## src/rtl/lfsr_pkg.sv

```systemverilog
// Shared types and default parameter values for the word-oriented LFSR keystream generator.
// Imported by lfsr_word_reg and lfsr_word_gen.
package lfsr_pkg;

    localparam int unsigned DefWordW      = 4;
    localparam int unsigned DefDepth      = 16;
    localparam int unsigned DefTapA       = 2;
    localparam int unsigned DefTapB       = 3;
    localparam int unsigned DefInitRounds = 32;

    typedef enum logic [1:0] {
        StIdle,
        StLoad,
        StInit,
        StRun
    } state_e;

    typedef enum logic [1:0] {
        ModeHold,
        ModeLoad,
        ModeInit,
        ModeRun
    } reg_mode_e;

    // Counter width able to hold max_val itself; never narrower than one bit.
    function automatic int unsigned cnt_width(input int unsigned max_val);
        return (max_val < 1) ? 1 : $clog2(max_val + 1);
    endfunction

endpackage

```

## src/rtl/lfsr_word_reg.sv

```systemverilog
// Word shift register with two-tap XOR feedback.
// The mode input selects hold, seed load, init step or keystream step.
module lfsr_word_reg
    import lfsr_pkg::*;
#(
    parameter int unsigned WORD_W = DefWordW,
    parameter int unsigned DEPTH  = DefDepth,
    parameter int unsigned TAP_A  = DefTapA,
    parameter int unsigned TAP_B  = DefTapB
) (
    input  logic              clk_i,
    input  logic              reset_ni,
    input  reg_mode_e         mode_i,
    input  logic [WORD_W-1:0] in_data_i,
    output logic [WORD_W-1:0] out_data_o
);

    logic [WORD_W-1:0] d_q [DEPTH];
    logic [WORD_W-1:0] d_d [DEPTH];
    logic [WORD_W-1:0] fb;

    assign fb         = d_q[TAP_A] ^ d_q[TAP_B];
    assign out_data_o = d_q[DEPTH-1];

    always_comb begin
        d_d = d_q;
        unique case (mode_i)
            ModeLoad: begin
                // Seed enters at the top and walks down towards d[0].
                for (int i = 0; i < DEPTH - 1; i++) begin
                    d_d[i] = d_q[i+1];
                end
                d_d[DEPTH-1] = in_data_i;
            end
            ModeInit: begin
                for (int i = 0; i < DEPTH - 1; i++) begin
                    d_d[i+1] = d_q[i];
                end
                d_d[0] = fb ^ d_q[DEPTH-1];
            end
            ModeRun: begin
                for (int i = 0; i < DEPTH - 1; i++) begin
                    d_d[i+1] = d_q[i];
                end
                d_d[0] = fb;
            end
            default: begin
                d_d = d_q;
            end
        endcase
    end

    always_ff @(posedge clk_i) begin
        if (!reset_ni) begin
            d_q <= '{default: '0};
        end else begin
            d_q <= d_d;
        end
    end

endmodule

```

## src/rtl/lfsr_word_gen.sv

```systemverilog
// Keystream generator: seed load, optional mixing rounds, then one word per accepted handshake.
// Owns the control FSM and counters; the register datapath lives in lfsr_word_reg.
module lfsr_word_gen
    import lfsr_pkg::*;
#(
    parameter int unsigned WORD_W      = DefWordW,
    parameter int unsigned DEPTH       = DefDepth,
    parameter int unsigned TAP_A       = DefTapA,
    parameter int unsigned TAP_B       = DefTapB,
    parameter int unsigned INIT_ROUNDS = DefInitRounds
) (
    input  logic              clk_i,
    input  logic              reset_ni,
    input  logic              start_i,
    input  logic              stop_i,
    input  logic [WORD_W-1:0] in_data_i,
    input  logic              in_valid_i,
    output logic              in_ready_o,
    output logic [WORD_W-1:0] out_data_o,
    output logic              out_valid_o,
    input  logic              out_ready_i,
    output logic              busy_o,
    output logic              load_err_o
);

    localparam int unsigned LoadCntW = cnt_width(DEPTH);
    localparam int unsigned InitCntW = cnt_width(INIT_ROUNDS);
    localparam int unsigned InitLast = (INIT_ROUNDS > 0) ? INIT_ROUNDS - 1 : 0;

    state_e                state_q, state_d;
    logic [LoadCntW-1:0]   load_cnt_q, load_cnt_d;
    logic [InitCntW-1:0]   init_cnt_q, init_cnt_d;
    logic                  nz_q, nz_d;
    logic                  load_err_q, load_err_d;
    logic                  load_nz_all;
    reg_mode_e             reg_mode;

    // Non-zero tracking includes the word being accepted this cycle.
    assign load_nz_all = nz_q | (|in_data_i);

    always_comb begin
        state_d    = state_q;
        load_cnt_d = load_cnt_q;
        init_cnt_d = init_cnt_q;
        nz_d       = nz_q;
        load_err_d = load_err_q;
        reg_mode   = ModeHold;
        unique case (state_q)
            StIdle: begin
                if (start_i && !stop_i) begin
                    state_d    = StLoad;
                    load_cnt_d = '0;
                    nz_d       = 1'b0;
                    load_err_d = 1'b0;
                end
            end
            StLoad: begin
                if (in_valid_i) begin
                    reg_mode   = ModeLoad;
                    load_cnt_d = load_cnt_q + 1'b1;
                    nz_d       = load_nz_all;
                end
                if (stop_i) begin
                    state_d = StIdle;
                end else if (in_valid_i && (load_cnt_q == LoadCntW'(DEPTH - 1))) begin
                    if (!load_nz_all) begin
                        state_d    = StIdle;
                        load_err_d = 1'b1;
                    end else if (INIT_ROUNDS > 0) begin
                        state_d    = StInit;
                        init_cnt_d = '0;
                    end else begin
                        state_d = StRun;
                    end
                end
            end
            StInit: begin
                if (stop_i) begin
                    state_d = StIdle;
                end else begin
                    reg_mode   = ModeInit;
                    init_cnt_d = init_cnt_q + 1'b1;
                    if (init_cnt_q == InitCntW'(InitLast)) begin
                        state_d = StRun;
                    end
                end
            end
            StRun: begin
                if (out_ready_i) begin
                    reg_mode = ModeRun;
                end
                if (stop_i) begin
                    state_d = StIdle;
                end
            end
            default: begin
                state_d = StIdle;
            end
        endcase
    end

    always_ff @(posedge clk_i) begin
        if (!reset_ni) begin
            state_q    <= StIdle;
            load_cnt_q <= '0;
            init_cnt_q <= '0;
            nz_q       <= 1'b0;
            load_err_q <= 1'b0;
        end else begin
            state_q    <= state_d;
            load_cnt_q <= load_cnt_d;
            init_cnt_q <= init_cnt_d;
            nz_q       <= nz_d;
            load_err_q <= load_err_d;
        end
    end

    lfsr_word_reg #(
        .WORD_W (WORD_W),
        .DEPTH  (DEPTH),
        .TAP_A  (TAP_A),
        .TAP_B  (TAP_B)
    ) u_reg (
        .clk_i      (clk_i),
        .reset_ni   (reset_ni),
        .mode_i     (reg_mode),
        .in_data_i  (in_data_i),
        .out_data_o (out_data_o)
    );

    assign in_ready_o  = (state_q == StLoad);
    assign out_valid_o = (state_q == StRun);
    assign busy_o      = (state_q != StIdle);
    assign load_err_o  = load_err_q;

endmodule

```

## config.mk

```make
export PLATFORM = asap7
export DESIGN_NAME = lfsr_word_gen
export DESIGN_NICKNAME = d
export VERILOG_FILES = /design/src/rtl/lfsr_pkg.sv /design/src/rtl/lfsr_word_reg.sv /design/src/rtl/lfsr_word_gen.sv
export SDC_FILE = /design/constraint.sdc
export NUM_CORES = 1
export LEC_CHECK = 0
export BUFFER_PORTS_ARGS = -buffer_cell BUFx2_ASAP7_75t_R
export CAP_MARGIN = 20
export CORE_MARGIN = 1
export CORE_UTILIZATION = 62
export CORNER = BC
export DETAILED_ROUTE_END_ITERATION = 8
export PLACE_DENSITY_LB_ADDON = 0.1
export SLEW_MARGIN = 10
export SYNTH_ARGS = -nofsm -noshare
export SYNTH_HDL_FRONTEND = slang
export SYNTH_SLANG_ARGS = --single-unit
```

## constraint.sdc

```tcl
# times in ps, capacitances in fF
create_clock -name clk_i -period 231 [get_ports clk_i]
set_clock_uncertainty 15 [all_clocks]
set_input_delay 57.75 -clock clk_i [delete_from_list [all_inputs] [get_ports clk_i]]
set_output_delay 57.75 -clock clk_i [all_outputs]
set_load 2 [all_outputs]
```

## asap7_excerpts/config.mk

```make
# Some lines of asap7/config.mk
# A value set with ?= is a default, which the design's own settings replace.
export DONT_USE_CELLS          = *x1p*_ASAP7* *xp*_ASAP7*
export DONT_USE_CELLS          += SDF* ICG*
export IO_PLACER_H             ?= M4
export IO_PLACER_V             ?= M5
export PLACE_DENSITY ?= 0.60
export MIN_ROUTING_LAYER       ?= M2
export MIN_CLK_ROUTING_LAYER   ?= M4
export MAX_ROUTING_LAYER       ?= M7
```

## asap7_excerpts/tech.lef

```lef
# Some lines of asap7/lef/asap7_tech_1x_201209.lef
LAYER M2
  TYPE ROUTING ;
  DIRECTION HORIZONTAL ;
  WIDTH 0.018 ;
  PITCH 0.045 0.036 ;
END M2
LAYER M3
  TYPE ROUTING ;
  DIRECTION VERTICAL ;
  PITCH 0.036 ;
  WIDTH 0.018 ;
END M3
LAYER M4
  TYPE ROUTING ;
  DIRECTION HORIZONTAL ;
  PITCH 0.048 ;
  WIDTH 0.024 ;
END M4
LAYER M5
  TYPE ROUTING ;
  DIRECTION VERTICAL ;
  PITCH 0.048 ;
  WIDTH 0.024 ;
END M5
LAYER M6
  TYPE ROUTING ;
  DIRECTION HORIZONTAL ;
  PITCH 0.064 ;
  WIDTH 0.032 ;
END M6
LAYER M7
  TYPE ROUTING ;
  DIRECTION VERTICAL ;
  PITCH 0.064 ;
  WIDTH 0.032 ;
  TYPE ROUTING ;
  DIRECTION VERTICAL ;
END M7
# Some lines of asap7/lef/asap7sc7p5t_28_R_1x_220121a.lef
SITE asap7sc7p5t
  CLASS CORE ;
  SIZE 0.054 BY 0.270 ;
END asap7sc7p5t
```

## asap7_excerpts/setRC.tcl

```tcl
# Some lines of asap7/setRC.tcl
# Resistance in kohm and capacitance in fF, per um of wire. Final timing uses extracted values instead.
set_layer_rc -layer M2 -resistance 4.62311E-02 -capacitance 1.84542E-01
set_layer_rc -layer M3 -resistance 3.63251E-02 -capacitance 1.53955E-01
set_layer_rc -layer M4 -resistance 2.03083E-02 -capacitance 1.89434E-01
set_layer_rc -layer M5 -resistance 1.93005E-02 -capacitance 1.71593E-01
set_layer_rc -layer M6 -resistance 1.18619E-02 -capacitance 1.76146E-01
set_layer_rc -layer M7 -resistance 1.25311E-02 -capacitance 1.47030E-01
set_wire_rc -signal -resistance 3.23151E-02 -capacitance 1.73323E-01
set_wire_rc -clock -resistance 5.13971E-02 -capacitance 1.44549E-01
```

## asap7_excerpts/cells.lib

```liberty
/* Parts of the Liberty data used for synthesis and timing (excerpt, values as in the source). It
   holds, for a selection of cell families, the type with the most total area after synthesis of the
   first run. Some cells of the worst setup path after synthesis of the first run are included. Some
   of that path's arcs have their delay table, in full. The other tables are samples, cut to their
   first index points. All files have the units and conditions of the first. Everything else is left
   out. */
/* asap7/lib/NLDM/asap7sc7p5t_AO_RVT_FF_nldm_211120.lib.gz */
library (asap7sc7p5t_AO_RVT_FF_nldm_211120) {
  delay_model : table_lookup;
  capacitive_load_unit (1,ff);
  leakage_power_unit : "1pW";
  time_unit : "1ps";
  voltage_unit : "1V";
  input_threshold_pct_fall : 50;
  input_threshold_pct_rise : 50;
  nom_temperature : 0;
  nom_voltage : 0.77;
  output_threshold_pct_fall : 50;
  output_threshold_pct_rise : 50;
  slew_lower_threshold_pct_fall : 10;
  slew_lower_threshold_pct_rise : 10;
  slew_upper_threshold_pct_fall : 90;
  slew_upper_threshold_pct_rise : 90;
  operating_conditions (PVT_0P77V_0C) {
    process : 1;
    temperature : 0;
    voltage : 0.77;
  }
  lu_table_template (delay_template_7x7_x1) {
    variable_1 : input_net_transition;
    variable_2 : total_output_net_capacitance;
  }
  cell (AO21x1_ASAP7_75t_R) {
    area : 0.08748;
    pin (Y) {
      direction : output;
      function : "(A1 * A2) + (B)";
      timing () {
        related_pin : "A1";
        timing_sense : positive_unate;
        timing_type : combinational;
        cell_fall (delay_template_7x7_x1) {
          index_1 ("5, 10, 20, 40, 80, 160, 320");
          index_2 ("0.72, 1.44, 2.88, 5.76, 11.52, 23.04, 46.08");
          values ( \
            "14.2571, 16.4411, 20.2241, 27.1479, 40.5492, 67.1766, 120.356", \
            "15.7496, 17.9323, 21.7202, 28.649, 42.0583, 68.6894, 121.87", \
            "18.6259, 20.8265, 24.6215, 31.5558, 44.9752, 71.6158, 124.8", \
            "22.8343, 25.0844, 28.9883, 36.0342, 49.4996, 76.1285, 129.303", \
            "28.8652, 31.261, 35.103, 42.2648, 55.7363, 82.5066, 135.692", \
            "37.7409, 40.306, 44.4185, 51.5643, 65.0574, 91.8543, 145.171", \
            "51.3679, 54.197, 58.655, 65.942, 79.5256, 106.239, 159.547" \
          );
        }
      }
    }
    pin (A1) {
      direction : input;
      capacitance : 0.620008;
      rise_capacitance : 0.620008;
      fall_capacitance : 0.611597;
    }
    pin (A2) {
      direction : input;
      capacitance : 0.634173;
      rise_capacitance : 0.634173;
      fall_capacitance : 0.634001;
    }
    pin (B) {
      direction : input;
      capacitance : 0.634463;
      rise_capacitance : 0.626818;
      fall_capacitance : 0.634463;
    }
  }
}
/* asap7/lib/NLDM/asap7sc7p5t_INVBUF_RVT_FF_nldm_220122.lib.gz */
library (asap7sc7p5t_INVBUF_RVT_FF_nldm_211120) {
  lu_table_template (delay_template_7x7_x1) {
    variable_1 : input_net_transition;
    variable_2 : total_output_net_capacitance;
  }
  cell (INVx2_ASAP7_75t_R) {
    area : 0.05832;
    pin (Y) {
      direction : output;
      function : "!A";
      timing () {
        related_pin : "A";
        timing_sense : negative_unate;
        timing_type : combinational;
        cell_rise (delay_template_7x7_x1) {
          index_1 ("5, 10, 20, 40, 80, 160, 320");
          index_2 ("1.44, 2.88, 5.76, 11.52, 23.04, 46.08, 92.16");
          values ( \
            "4.89116, 6.83512, 10.7036, 18.2808, 33.4802, 63.7118, 124.294", \
            "6.27745, 8.52927, 12.3304, 19.9639, 35.1223, 65.3697, 125.889", \
            "8.25895, 11.2629, 15.8389, 23.4689, 38.5453, 68.7406, 129.233", \
            "10.978, 14.9511, 21.1601, 30.3434, 45.7047, 75.9444, 136.188", \
            "14.7425, 20.1642, 28.4331, 40.8575, 59.4439, 89.9515, 150.031", \
            "20.3441, 27.3995, 38.5863, 55.3843, 80.322, 117.479, 178.268", \
            "28.7247, 38.2065, 52.6754, 75.2637, 109.333, 159.068, 234.122" \
          );
        }
      }
    }
    pin (A) {
      direction : input;
      capacitance : 1.32045;
      rise_capacitance : 1.31949;
      fall_capacitance : 1.32045;
    }
  }
}
/* asap7/lib/NLDM/asap7sc7p5t_OA_RVT_FF_nldm_211120.lib.gz */
library (asap7sc7p5t_OA_RVT_FF_nldm_211120) {
  power_lut_template (power_template_7x7_x1) {
    variable_1 : input_transition_time;
    variable_2 : total_output_net_capacitance;
  }
  cell (OA211x2_ASAP7_75t_R) {
    area : 0.11664;
    leakage_power () {
      value : 109.87;
    }
    pin (Y) {
      direction : output;
      function : "(A1 * B * C) + (A2 * B * C)";
      internal_power () {
        related_pin : "C";
        when : "(!A1 * A2 * B)";
        rise_power (power_template_7x7_x1) {
          index_1 ("5, 10, 20");
          index_2 ("1.44, 2.88");
          values ( \
            "0.241871, 0.248194", \
            "0.239628, 0.245737", \
            "0.236844, 0.242005" \
          );
        }
      }
    }
    pin (A1) {
      direction : input;
      capacitance : 0.541166;
      rise_capacitance : 0.536639;
      fall_capacitance : 0.541166;
    }
    pin (A2) {
      direction : input;
      capacitance : 0.570419;
      rise_capacitance : 0.570067;
      fall_capacitance : 0.570419;
    }
    pin (B) {
      direction : input;
      capacitance : 0.437017;
      rise_capacitance : 0.437017;
      fall_capacitance : 0.430291;
    }
    pin (C) {
      direction : input;
      capacitance : 0.447261;
      rise_capacitance : 0.447261;
      fall_capacitance : 0.439142;
    }
  }
}
/* asap7/lib/NLDM/asap7sc7p5t_SIMPLE_RVT_FF_nldm_211120.lib.gz */
library (asap7sc7p5t_SIMPLE_RVT_FF_nldm_250407) {
  cell (NAND2x1_ASAP7_75t_R) {
    area : 0.08748;
    cell_leakage_power : 73.0228;
    leakage_power () {
      value : 73.0228;
    }
    pin (Y) {
      direction : output;
      function : "(!A) + (!B)";
    }
    pin (A) {
      direction : input;
      capacitance : 1.07898;
      rise_capacitance : 1.07898;
      fall_capacitance : 1.04531;
    }
    pin (B) {
      direction : input;
      capacitance : 1.08055;
      rise_capacitance : 1.07894;
      fall_capacitance : 1.08055;
    }
  }
}
/* asap7/lib/NLDM/asap7sc7p5t_SEQ_RVT_FF_nldm_220123.lib */
library (asap7sc7p5t_SEQ_RVT_FF_nldm_220123) {
  power_lut_template (passive_power_template_7x1) {
    variable_1 : input_transition_time;
  }
  cell (DFFHQNx1_ASAP7_75t_R) {
    area : 0.2916;
    leakage_power () {
      value : 150.698;
    }
    pin (QN) {
      direction : output;
      function : "IQN";
    }
    pin (CLK) {
      direction : input;
      capacitance : 0.52201;
      rise_capacitance : 0.517449;
      fall_capacitance : 0.52201;
      internal_power () {
        when : "(!D * !QN)";
        fall_power (passive_power_template_7x1) {
          index_1 ("5, 10, 20");
          values ( \
            "0.729938, 0.724046, 0.718802" \
          );
        }
      }
    }
    pin (D) {
      direction : input;
      capacitance : 0.62135;
      rise_capacitance : 0.62135;
      fall_capacitance : 0.619256;
    }
    ff (IQN,IQNN) {
      clocked_on : "CLK";
      next_state : "!D";
    }
  }
}
```

# [Use of the excerpt's cells after synthesis of the first run]
[synth_cells_by_type] lib_cell="DFFHQNx1" n=79 total_area_um2=23.036
[synth_cells_by_type] lib_cell="OA211x2" n=62 total_area_um2=7.232
[synth_cells_by_type] lib_cell="NAND2x1" n=64 total_area_um2=5.599
[synth_cells_by_type] lib_cell="AO21x1" n=13 total_area_um2=1.137
[synth_cells_by_type] lib_cell="INVx2" n=2 total_area_um2=0.117
[synth_cells_by_type] lib_cell="other types (23)" n=291 total_area_um2=25.705
[synth_cells_by_type] lib_cell="total" n=511 total_area_um2=62.825

# [Slew, load and delay along the worst setup path after synthesis of the first run]
# No wires, ideal clock.
[synth_launch] path_kind="input to register" input_arrival_ps=57.8
[synth_path_arcs] lib_cell="BUFx3" arc="A->Y" edges="fall->fall" input_transition_ps=0.0 fanout=9 load_cap_fF=6.28 cell_delay_ps=15.3 out_arrival_ps=73.1
[synth_path_arcs] lib_cell="INVx2" arc="A->Y" edges="fall->rise" input_transition_ps=13.6 fanout=7 load_cap_fF=6.01 cell_delay_ps=13.9 out_arrival_ps=87.0
[synth_path_arcs] lib_cell="NAND2x1" arc="B->Y" edges="rise->fall" input_transition_ps=20.3 fanout=1 load_cap_fF=0.61 cell_delay_ps=7.2 out_arrival_ps=94.2
[synth_path_arcs] lib_cell="AO21x1" arc="A1->Y" edges="fall->fall" input_transition_ps=9.1 fanout=2 load_cap_fF=1.27 cell_delay_ps=17.1 out_arrival_ps=111.3
[synth_path_arcs] lib_cell="BUFx2" arc="A->Y" edges="fall->fall" input_transition_ps=9.8 fanout=10 load_cap_fF=4.60 cell_delay_ps=19.4 out_arrival_ps=130.7
[synth_path_arcs] lib_cell="BUFx2" arc="A->Y" edges="fall->fall" input_transition_ps=14.5 fanout=10 load_cap_fF=11.02 cell_delay_ps=28.8 out_arrival_ps=159.5
[synth_path_arcs] lib_cell="NOR2x1" arc="B->Y" edges="fall->rise" input_transition_ps=30.0 fanout=1 load_cap_fF=0.61 cell_delay_ps=9.8 out_arrival_ps=169.3
[synth_path_arcs] lib_cell="OA21x2" arc="A1->Y" edges="rise->rise" input_transition_ps=12.7 fanout=1 load_cap_fF=0.62 cell_delay_ps=16.6 out_arrival_ps=185.9
[synth_capture] t_arrival_ps=185.9 required_ps=200.9 slack_ps=15.0

==> results of run 1 <==
==> layout make-up <==
| class | count | area share, % |
|---|---|---|
| multi-input combinational | 334 | 49.8 |
| sequential | 79 | 33.9 |
| timing repair buffer | 45 | 7.20 |
| inverter | 52 | 3.45 |
| tap | 72 | 3.09 |
| clock buffer | 13 | 2.17 |
| clock inverter | 3 | 0.364 |
==> logic make-up (layout without fill, tap and decap cells) <==
kind of cell,after synthesis,count (layout)
XOR/XNOR,8,8
flip-flops,79,79
AO/OA/AOI/OAI,156,156
AND/OR/NAND/NOR,170,170
buffers and inverters,98,113
==> routing by layer <==
| layer | global-route usage (%) | vias to the layer above | part of all wire [%] |
|---|---|---|---|
| M4 | 3.34 | 21 | 7.2 |
| M5 | 2.10 | 0 | 1.4 |
| M2 | 19.3 | 2357 | 40 |
| M3 | 17.6 | 174 | 51 |
| M6 | 0 | 0 | 0 |
| M1 | - | 1747 | - |
| M7 | 0 | - | 0 |
==> flip-flops by register name, summed over array words and instances, names as in the netlist <==
register	flops
u_reg.d_q	60
load_err_o	1
state_q	2
u_reg.out_data_o	4
init_cnt_q	6
nz_q	1
load_cnt_q	5
==> repair_timing <==
action | 4_1_cts | 5_1_grt
gates resized for setup | 4 | 7
setup buffers | 3 | 1
endpoints found under the setup margin | 3 | 3
==> worst max path at each step <==
stage	cells past startpoint	to	startpoint	slack (ps)
after floorplan	8	u_reg.d_q[23]$_SDFFE_PN0P_	stop_i	15
after global placement	8	u_reg.d_q[6]$_SDFFE_PN0P_	in_valid_i	7
after detailed placement	8	u_reg.d_q[6]$_SDFFE_PN0P_	in_valid_i	6
after CTS	3	busy_o	state_q[0]$_SDFFE_PN0P_	0.5
after global routing	4	in_ready_o	state_q[0]$_SDFFE_PN0P_	-4
final	8	u_reg.d_q[29]$_SDFFE_PN0P_	state_q[0]$_SDFFE_PN0P_	-4
==> placed cells by master (no fill, tap or decap), types with 6 or more instances in the layout <==
cell	count
AND2x2	8
AND3x1	12
AND4x1	6
AO21x1	12
BUFx2	25
BUFx3	14
BUFx6f	12
DFFHQNx1	77
INVx1	49
NAND2x1	63
NOR2x1	60
OA211x2	62
OA21x2	61
OR4x1	8
==> metrics by stage <==
step	util (%)	TNS (ps)	area [um^2]	total power, uW
2_1_floorplan	-	0	62.8	1030
5_1_grt	70.0	-6.29	68.0	1460
3_3_place_gp	67.5	0	65.6	1070
3_5_place_dp	67.5	0	65.6	1080
6_report	70.0	-22.2	68.0	1420
4_1_cts	69.7	0	67.6	1420
==> critical path, cell delays in order (launching register included) <==
cell      delay [ps]
DFFHQNx2          53
INVx2             11
BUFx3             14
BUFx3             13
NAND2x1            6
AO21x2            23
BUFx24            24
OA211x2           40
OA21x2            17
==> power by group through the flow <==
| stage | Combinational [uW] | Clock (uW) | Sequential, uW |
|---|---|---|---|
| CTS | 396 | 351 | 668 |
| finish | 404 | 348 | 668 |
| detailed placement | 387 | 0 | 688 |
| floorplan | 350 | 0 | 680 |
| global route | 421 | 365 | 673 |
| global placement | 382 | 0 | 688 |
==> impl_metrics.json, run 1 <==
{
  "wl_per_cell_um": 1.68,
  "vias": 4299,
  "detailed_place_hpwl_um": 651,
  "wirelength_um": 1000,
  "swShare_pct": 28.9,
  "max_slew_margin_pct": 81.4,
  "dp_cells": 578,
  "synth_area_per_cell_um2": 0.123,
  "rr_startpoint": "state_q[0]$_SDFFE_PN0P_",
  "r2r_end": "u_reg.d_q[29]$_SDFFE_PN0P_",
  "fill_cells": 519,
  "grt_first_pass_wirelength_um": 1710,
  "io_buffer_count": 17,
  "synth-seq-cells": 79,
  "hold_viol": 0,
  "holdPathEnd": "init_cnt_q[5]$_SDFFE_PN0P_",
  "area_growth_pct": 8.24,
  "grt_max_degree": 49,
  "drive_gt1_share_pct": 40.3,
  "finalNetCount": 531,
  "power.density_mw_per_mm2": 20900,
  "async_flop_share_pct": 0,
  "synth-seq-area-share_pct": 36.7,
  "fin_hold_ws_ps": 19.1,
  "max_freq_mhz": 4250,
  "start_kind": "flop",
  "regArea_um2": 23.1,
  "reg2reg_depth": 8,
  "cp.required_ps": 266,
  "routed-wl-m4_um": 72,
  "syn_nets": 521,
  "p_comb_share_pct": 28.5,
  "drt_iter0_drc": 187,
  "clk_pin_slew_ps": 29,
  "min_path_type": "in2reg",
  "worst_slack_ps": -4.11,
  "synthXorXnorAreaFrac_pct": 2.04,
  "place_congestion": 0.523,
  "hold_depth": 2,
  "grt_pass1_vias": 4005,
  "core_um2": 97.1,
  "ys_types": 28,
  "dr.pass1.iters": 3,
  "drc": 0,
  "cts_tree": "done",
  "rows": 36,
  "path_class": "reg2reg",
  "drv_slew": 0,
  "synthTopCellsByArea": "DFFHQNx1, OA211x2, OA21x2, NAND2x1, NOR2x1",
  "max-cap-violations": 0,
  "synth_commonest_cells": "DFFHQNx1, NAND2x1, OA211x2",
  "cp.arrival_ps": 270,
  "status": "finished with violations",
  "synth_adder_area_share_pct": 0,
  "seq_power_share_pct": 47.0,
  "yosys.area.top_type": "DFFHQNx1",
  "internal-power_uw": 1010,
  "post_drt_via_cell_ratio": 7.19,
  "crit_fanout": 48,
  "min_from": "reset_ni",
  "pin_count": 18,
  "final_cells": 598,
  "clk_path_buf_depth": 2,
  "finalCriticalPeriod_ps": 235,
  "antenna_left": 0,
  "grt_usage_pct": 8.68,
  "setup_viol": 10,
  "netSwitchingPower_uw": 411,
  "syn_inst": 511,
  "routed-wl-m3_um": 513,
  "synth-compound-area-share_pct": 27.4,
  "synth_top_area_share_pct": 36.7,
  "clkLatencyLatePin_ps": 49,
  "worst_slew_pin_slew_ps": 59.4,
  "h-tree-depth": 3,
  "start_util_pct": 64.7,
  "ys_warn_count": 1,
  "drt-m2-wl_um": 403,
  "synth.most_common_cell": "DFFHQNx1",
  "syn_area_um2": 62.8,
  "die_x_um": 12.1,
  "antenna_cells": 0,
  "finalCritPeriodShare_pct": 102,
  "rsz0062_at_grt": "true",
  "dieArea_um2": 146,
  "ir_worst_vdd_v": 0.00725,
  "p_leak_uw": 0.0462,
  "dp_slack_ps": 6.39,
  "cts_made_buffers": 9,
  "p_clk_share_pct": 24.5,
  "failed_checks": "setup timing",
  "critical_path.endpoint_type": "flop",
  "yosys.area_share.simple_pct": 24.2,
  "die_h_um": 12.1,
  "synth_comb_area_leader": "compound AO/OA/AOI/OAI gates",
  "multi_input_area_um2": 33.9,
  "cts_hold_buf": 0,
  "cts-root-buf": "BUFx2",
  "synth_ff_type": "DFFHQNx1",
  "reg2reg_slack_ps": -4,
  "clock_sinks": 79,
  "overflow": 0
}
No activity file was read; power rests on OpenSTA's default activity.
==> inputs of run 2 (changes only) <==
PLACE_DENSITY = 0.88   (was default)
PLACE_DENSITY_LB_ADDON = default   (was 0.1)
==> run 2 against run 1 <==
The run now ends clean. Wire length is 2.7% lower. Utilization decreased by 0.59 points. First-iteration DRC count is 39% lower. Final cell count is 0.67% lower. Setup slack better by 12 ps.
==> impl_metrics.json, run 2 (synthesis results as in run 1) <==
{
  "status": "complete, no violations",
  "max_freq_mhz": 4480,
  "dieArea_um2": 146,
  "critical_path.endpoint_type": "primary output",
  "drt_iter0_drc": 115,
  "grt_usage_pct": 8.39,
  "drc": 0,
  "internal-power_uw": 1060,
  "drv_slew": 0,
  "start_util_pct": 64.7,
  "grt_first_pass_wirelength_um": 1690,
  "max_slew_margin_pct": 84.1,
  "finalCriticalPeriod_ps": 223,
  "detailed_place_hpwl_um": 644,
  "layout_common_cells": "DFFHQNx1, NAND2x1, OA211x2, OA21x2, NOR2x1",
  "p_clk_share_pct": 28.2,
  "clk_pin_slew_ps": 29,
  "netSwitchingPower_uw": 407,
  "crit_start": "state_q[0]$_SDFFE_PN0P_",
  "die_h_um": 12.1,
  "rsz0062_at_grt": "false",
  "core_um2": 97.1,
  "min_from": "in_data_i[3]",
  "critPathTopFamily": "flip-flops",
  "start_kind": "flop",
  "cts-root-buf": "BUFx2",
  "clk_path_buf_depth": 2,
  "min_path_type": "in2reg",
  "post_drt_via_cell_ratio": 7.17,
  "finalNetCount": 527,
  "rr_startpoint": "state_q[1]$_SDFFE_PN0P_",
  "antenna_left": 0,
  "overflow": 0,
  "cp_cell_sequence": "BUFx3 > NOR2x1 > BUFx2",
  "cts_made_buffers": 9,
  "worst_slew_pin_slew_ps": 50.7,
  "dp_slack_ps": 6.53,
  "slowest_delay_ps": 50,
  "hold_viol": 0,
  "cp.arrival_ps": 150,
  "p_leak_uw": 0.0449,
  "finalPower_uw": 1460,
  "h-tree-depth": 3,
  "setup_viol": 0,
  "placedInstanceArea_um2": 65.0,
  "power.density_mw_per_mm2": 21700,
  "pin_count": 18,
  "worst_slack_ps": 7.92,
  "grt_max_degree": 34,
  "crit_fanout": 5,
  "cp.required_ps": 158,
  "largest_reg_flops": 60,
  "drive_gt1_share_pct": 39.7,
  "area_growth_pct": 7.33,
  "final_design_area_no_fill_um2": 67.4,
  "vias": 4261,
  "seq_power_share_pct": 45.6,
  "antenna_cells": 0,
  "ir_worst_vdd_v": 0.00779,
  "finalCritPeriodShare_pct": 96.6,
  "final_common_cell": "DFFHQNx1",
  "dr.pass1.iters": 4,
  "grt_pass1_vias": 3966,
  "cts_tree": "done",
  "wl_per_cell_um": 1.64,
  "p_comb_share_pct": 26.2,
  "top_regs": "u_reg.d_q: 60 flops, init_cnt_q: 6 flops, load_cnt_q: 5 flops",
  "final_util_pct": 69.4,
  "path_class": "reg2out",
  "regMostFlops": "u_reg.d_q",
  "io_buffer_count": 17,
  "tns_ps": 0,
  "clock_sinks": 79,
  "max-cap-violations": 0,
  "slowest_stage": "DFFHQNx2",
  "die_x_um": 12.1,
  "worst-path-buf-inv": 2,
  "swShare_pct": 27.8,
  "place_congestion": 0.535,
  "rows": 36,
  "clkLatencyLatePin_ps": 49,
  "wirelength_um": 977
}
[run 2: final timing paths]
| path | endpoint | cells after the start | slack (ps) |
|---|---|---|---|
| worst max-delay path | out_valid_o | 3 | 8 |
| worst min-delay path | u_reg.out_data_o[3]$_SDFFE_PN0P_ | 4 | 20 |
| worst max register to register | load_cnt_q[2]$_SDFFE_PN0P_ | 7 | 20 |
| worst min register to register | load_err_o$_SDFFE_PN0P_ | 1 | 24 |
[run 2: cell type report]
type | instances | area [um^2]
flip-flops and latches | 79 | 23.1
well taps | 72 | 2.10
multi-input cells | 334 | 33.8
fillers | 470 | 29.7
clock inverters | 2 | 0.146
clock buffers | 14 | 2.00
repair buffers | 41 | 3.98
inverters | 52 | 2.35
[run 2: what timing repair did]
action | in CTS | in global routing
setup buffers | 2 | 0
resized for setup | 2 | 1
hold buffers | 0 | 0
endpoints found under the setup margin | 3 | 1
[run 2: routing by layer]
metal  wire (um)  global-route usage, %  vias to the layer above
M1             -                      -                     1739
M2           389                   19.2                     2337
M3           492                   16.8                      171
M4            79                   2.53                       14
M5            15                   2.38                        0
M6             0                      0                        0
M7             0                      0                        -
[run 2: through the flow]
stage / hold WS, ps / std cells
final: 20.4 / 594
after global routing: 16.5 / 594
after CTS: 18.9 / 594
after detailed placement: 21.9 / 576
after global placement: 21.6 / 576
after floorplan: 20.2 / 511
[run 2: power groups by stage]
stage | registers (uW) | clock network (uW) | logic [uW]
2_1_floorplan | 680 | 0 | 350
3_3_place_gp | 689 | 0 | 371
3_5_place_dp | 688 | 0 | 376
4_1_cts | 667 | 414 | 381
5_1_grt | 671 | 428 | 400
6_report | 667 | 412 | 383
[run 2: tightest hold or removal path, delay by kind of cell]
family / cells / cell delay (ps)
buffers and inverters: 2 / 17
AOI/OAI and AO/OA: 2 / 22
==> inputs of run 3 (changes only) <==
RECOVER_POWER = 50   (was default)
==> run 3 against run 2 <==
Count of clock-buffer cells in the layout did not move. Die area did not move. Global-route usage did not move. Highest routed layer unchanged. Total power barely moved. Register-to-register slack got worse by 14 ps. Largest cell class unchanged. Clock power barely moved. Combinational power barely moved. First-iteration DRC count fell by 1.7%. Maximum frequency fell by 1.0%.
==> impl_metrics.json, run 3 (synthesis results as in run 1) <==
{
  "grt_max_degree": 34,
  "layout_common_cells": "DFFHQNx1, NAND2x1, OA211x2, OA21x2, NOR2x1",
  "regArea_um2": 23.1,
  "finalCriticalPeriod_ps": 225,
  "cp.required_ps": 256,
  "h-tree-depth": 3,
  "drive_gt1_share_pct": 39.5,
  "status": "complete, no violations",
  "max-cap-violations": 0,
  "p_comb_share_pct": 26.1,
  "dieArea_um2": 146,
  "grt_first_pass_wirelength_um": 1690,
  "routed-wl-m3_um": 492,
  "cts_tree": "done",
  "routed-wl-m4_um": 77,
  "rsz0062_at_grt": "false",
  "die_x_um": 12.1,
  "finalPower_uw": 1460,
  "clkLatencyLatePin_ps": 49,
  "path_class": "reg2reg",
  "post_drt_via_cell_ratio": 7.16,
  "ir_worst_vdd_v": 0.00779,
  "reg2reg_slack_ps": 6,
  "overflow": 0,
  "rr_startpoint": "state_q[1]$_SDFFE_PN0P_",
  "slowest_delay_ps": 46,
  "regMostFlops": "u_reg.d_q",
  "cp_cell_sequence": "BUFx3 > INVx4 > OR3x1 > BUFx2 > AND2x2 > AOI22x1 > OA211x2",
  "holdPathEnd": "u_reg.out_data_o[3]$_SDFFE_PN0P_",
  "setup_viol": 0,
  "power.density_mw_per_mm2": 21700,
  "crit_fanout": 20,
  "finalCritPeriodShare_pct": 97.6,
  "wirelength_um": 978,
  "grt_usage_pct": 8.39,
  "die_h_um": 12.1,
  "p_leak_uw": 0.0443,
  "multi_input_area_um2": 33.8,
  "drv_slew": 0,
  "start_kind": "flop",
  "drt-m2-wl_um": 392,
  "min_from": "in_data_i[3]",
  "detailed_place_hpwl_um": 644,
  "final_common_cell": "DFFHQNx1",
  "clock_sinks": 79,
  "cp.arrival_ps": 251,
  "top_regs": "u_reg.d_q: 60 flops, init_cnt_q: 6 flops, load_cnt_q: 5 flops",
  "io_buffer_count": 17,
  "swShare_pct": 27.9,
  "cts_made_buffers": 9,
  "seq_power_share_pct": 45.7,
  "fin_hold_ws_ps": 20.4,
  "max_freq_mhz": 4440,
  "finalNetCount": 527,
  "area_growth_pct": 6.96,
  "tns_ps": 0,
  "drt_iter0_drc": 113,
  "antenna_cells": 0,
  "critical_path.endpoint_type": "flop",
  "internal-power_uw": 1050,
  "p_clk_share_pct": 28.2,
  "vias": 4256,
  "cts_hold_buf": 0,
  "min_path_type": "in2reg",
  "hold_depth": 4,
  "pin_count": 18,
  "dr.pass1.iters": 4,
  "reg2reg_depth": 7,
  "slowest_stage": "DFFHQNx2",
  "place_congestion": 0.535,
  "clk_pin_slew_ps": 30,
  "start_util_pct": 64.7,
  "hold_viol": 0,
  "worst_slew_pin_slew_ps": 62.3,
  "drc": 0,
  "netSwitchingPower_uw": 407,
  "fill_cells": 471,
  "rows": 36,
  "wl_per_cell_um": 1.65,
  "core_um2": 97.1,
  "max_slew_margin_pct": 80.5,
  "clk_path_buf_depth": 2,
  "largest_reg_flops": 60,
  "antenna_left": 0,
  "grt_pass1_vias": 3966,
  "cts-root-buf": "BUFx2",
  "r2r_end": "u_reg.d_q[63]$_SDFFE_PN0P_"
}
## run 3: cell types whose count changed in the layout (fill, tap and decap cells not counted)
cell,previous run,this run
OR3x2,1,0
BUFx2,26,29
BUFx6f,11,8
OR3x1,4,5
## run 3: worst max-delay path by stage
stage,start,endpoint,slack (ps),cells after the start
after global placement,in_valid_i,load_cnt_q[2]$_SDFFE_PN0P_,8,7
after floorplan,stop_i,u_reg.d_q[23]$_SDFFE_PN0P_,15,8
after CTS,state_q[0]$_SDFFE_PN0P_,busy_o,5,3
after detailed placement,in_valid_i,load_cnt_q[2]$_SDFFE_PN0P_,7,7
after global routing,state_q[0]$_SDFFE_PN0P_,u_reg.d_q[63]$_SDFFE_PN0P_,2,6
final,state_q[1]$_SDFFE_PN0P_,u_reg.d_q[63]$_SDFFE_PN0P_,6,7
## run 3: power by group through the flow
stage | clock network, uW | registers (uW) | logic [uW]
global placement | 0 | 689 | 371
global route | 428 | 671 | 398
floorplan | 0 | 680 | 350
detailed placement | 0 | 688 | 376
CTS | 414 | 667 | 381
finish | 412 | 667 | 382
## run 3: worst max-delay path, delay by kind of cell, from the launching register on
family	cells	cell delay, ps
buf+inv	3	67
simple gates	2	57
flops	1	46
compound gates	2	30
## run 3: stage by stage
| step | std cells | cell area, um^2 | worst slack [ps] | util, % |
|---|---|---|---|---|
| global route | 594 | 67.2 | 1.58 | 69.2 |
| floorplan | 511 | 62.8 | 15.0 | - |
| CTS | 594 | 67.4 | 5.36 | 69.4 |
| global placement | 576 | 65.0 | 8.13 | 67.0 |
| detailed placement | 576 | 65.0 | 6.53 | 67.0 |
| finish | 594 | 67.2 | 5.65 | 69.2 |
## run 3: metal layers
metal	part of all wire (%)	GRT usage (%)	vias up
M1	-	-	1739
M2	40	19.2	2331
M3	50	16.8	172
M4	7.9	2.53	14
M5	1.5	2.38	0
M6	0	0	0
M7	0	0	-
## run 3: cell type report
cell class | count | share of cell area (%)
flip-flops and latches | 79 | 34.3
clock inverters | 2 | 0.217
multi-input cells | 334 | 50.3
repair buffers | 41 | 5.60
clock buffers | 14 | 2.97
inverters | 52 | 3.49
well taps | 72 | 3.12
## run 3: timing repair
action                                  CTS  global route
endpoints found under the setup margin    3             1
resized for setup                         2             1
setup buffers                             2             0
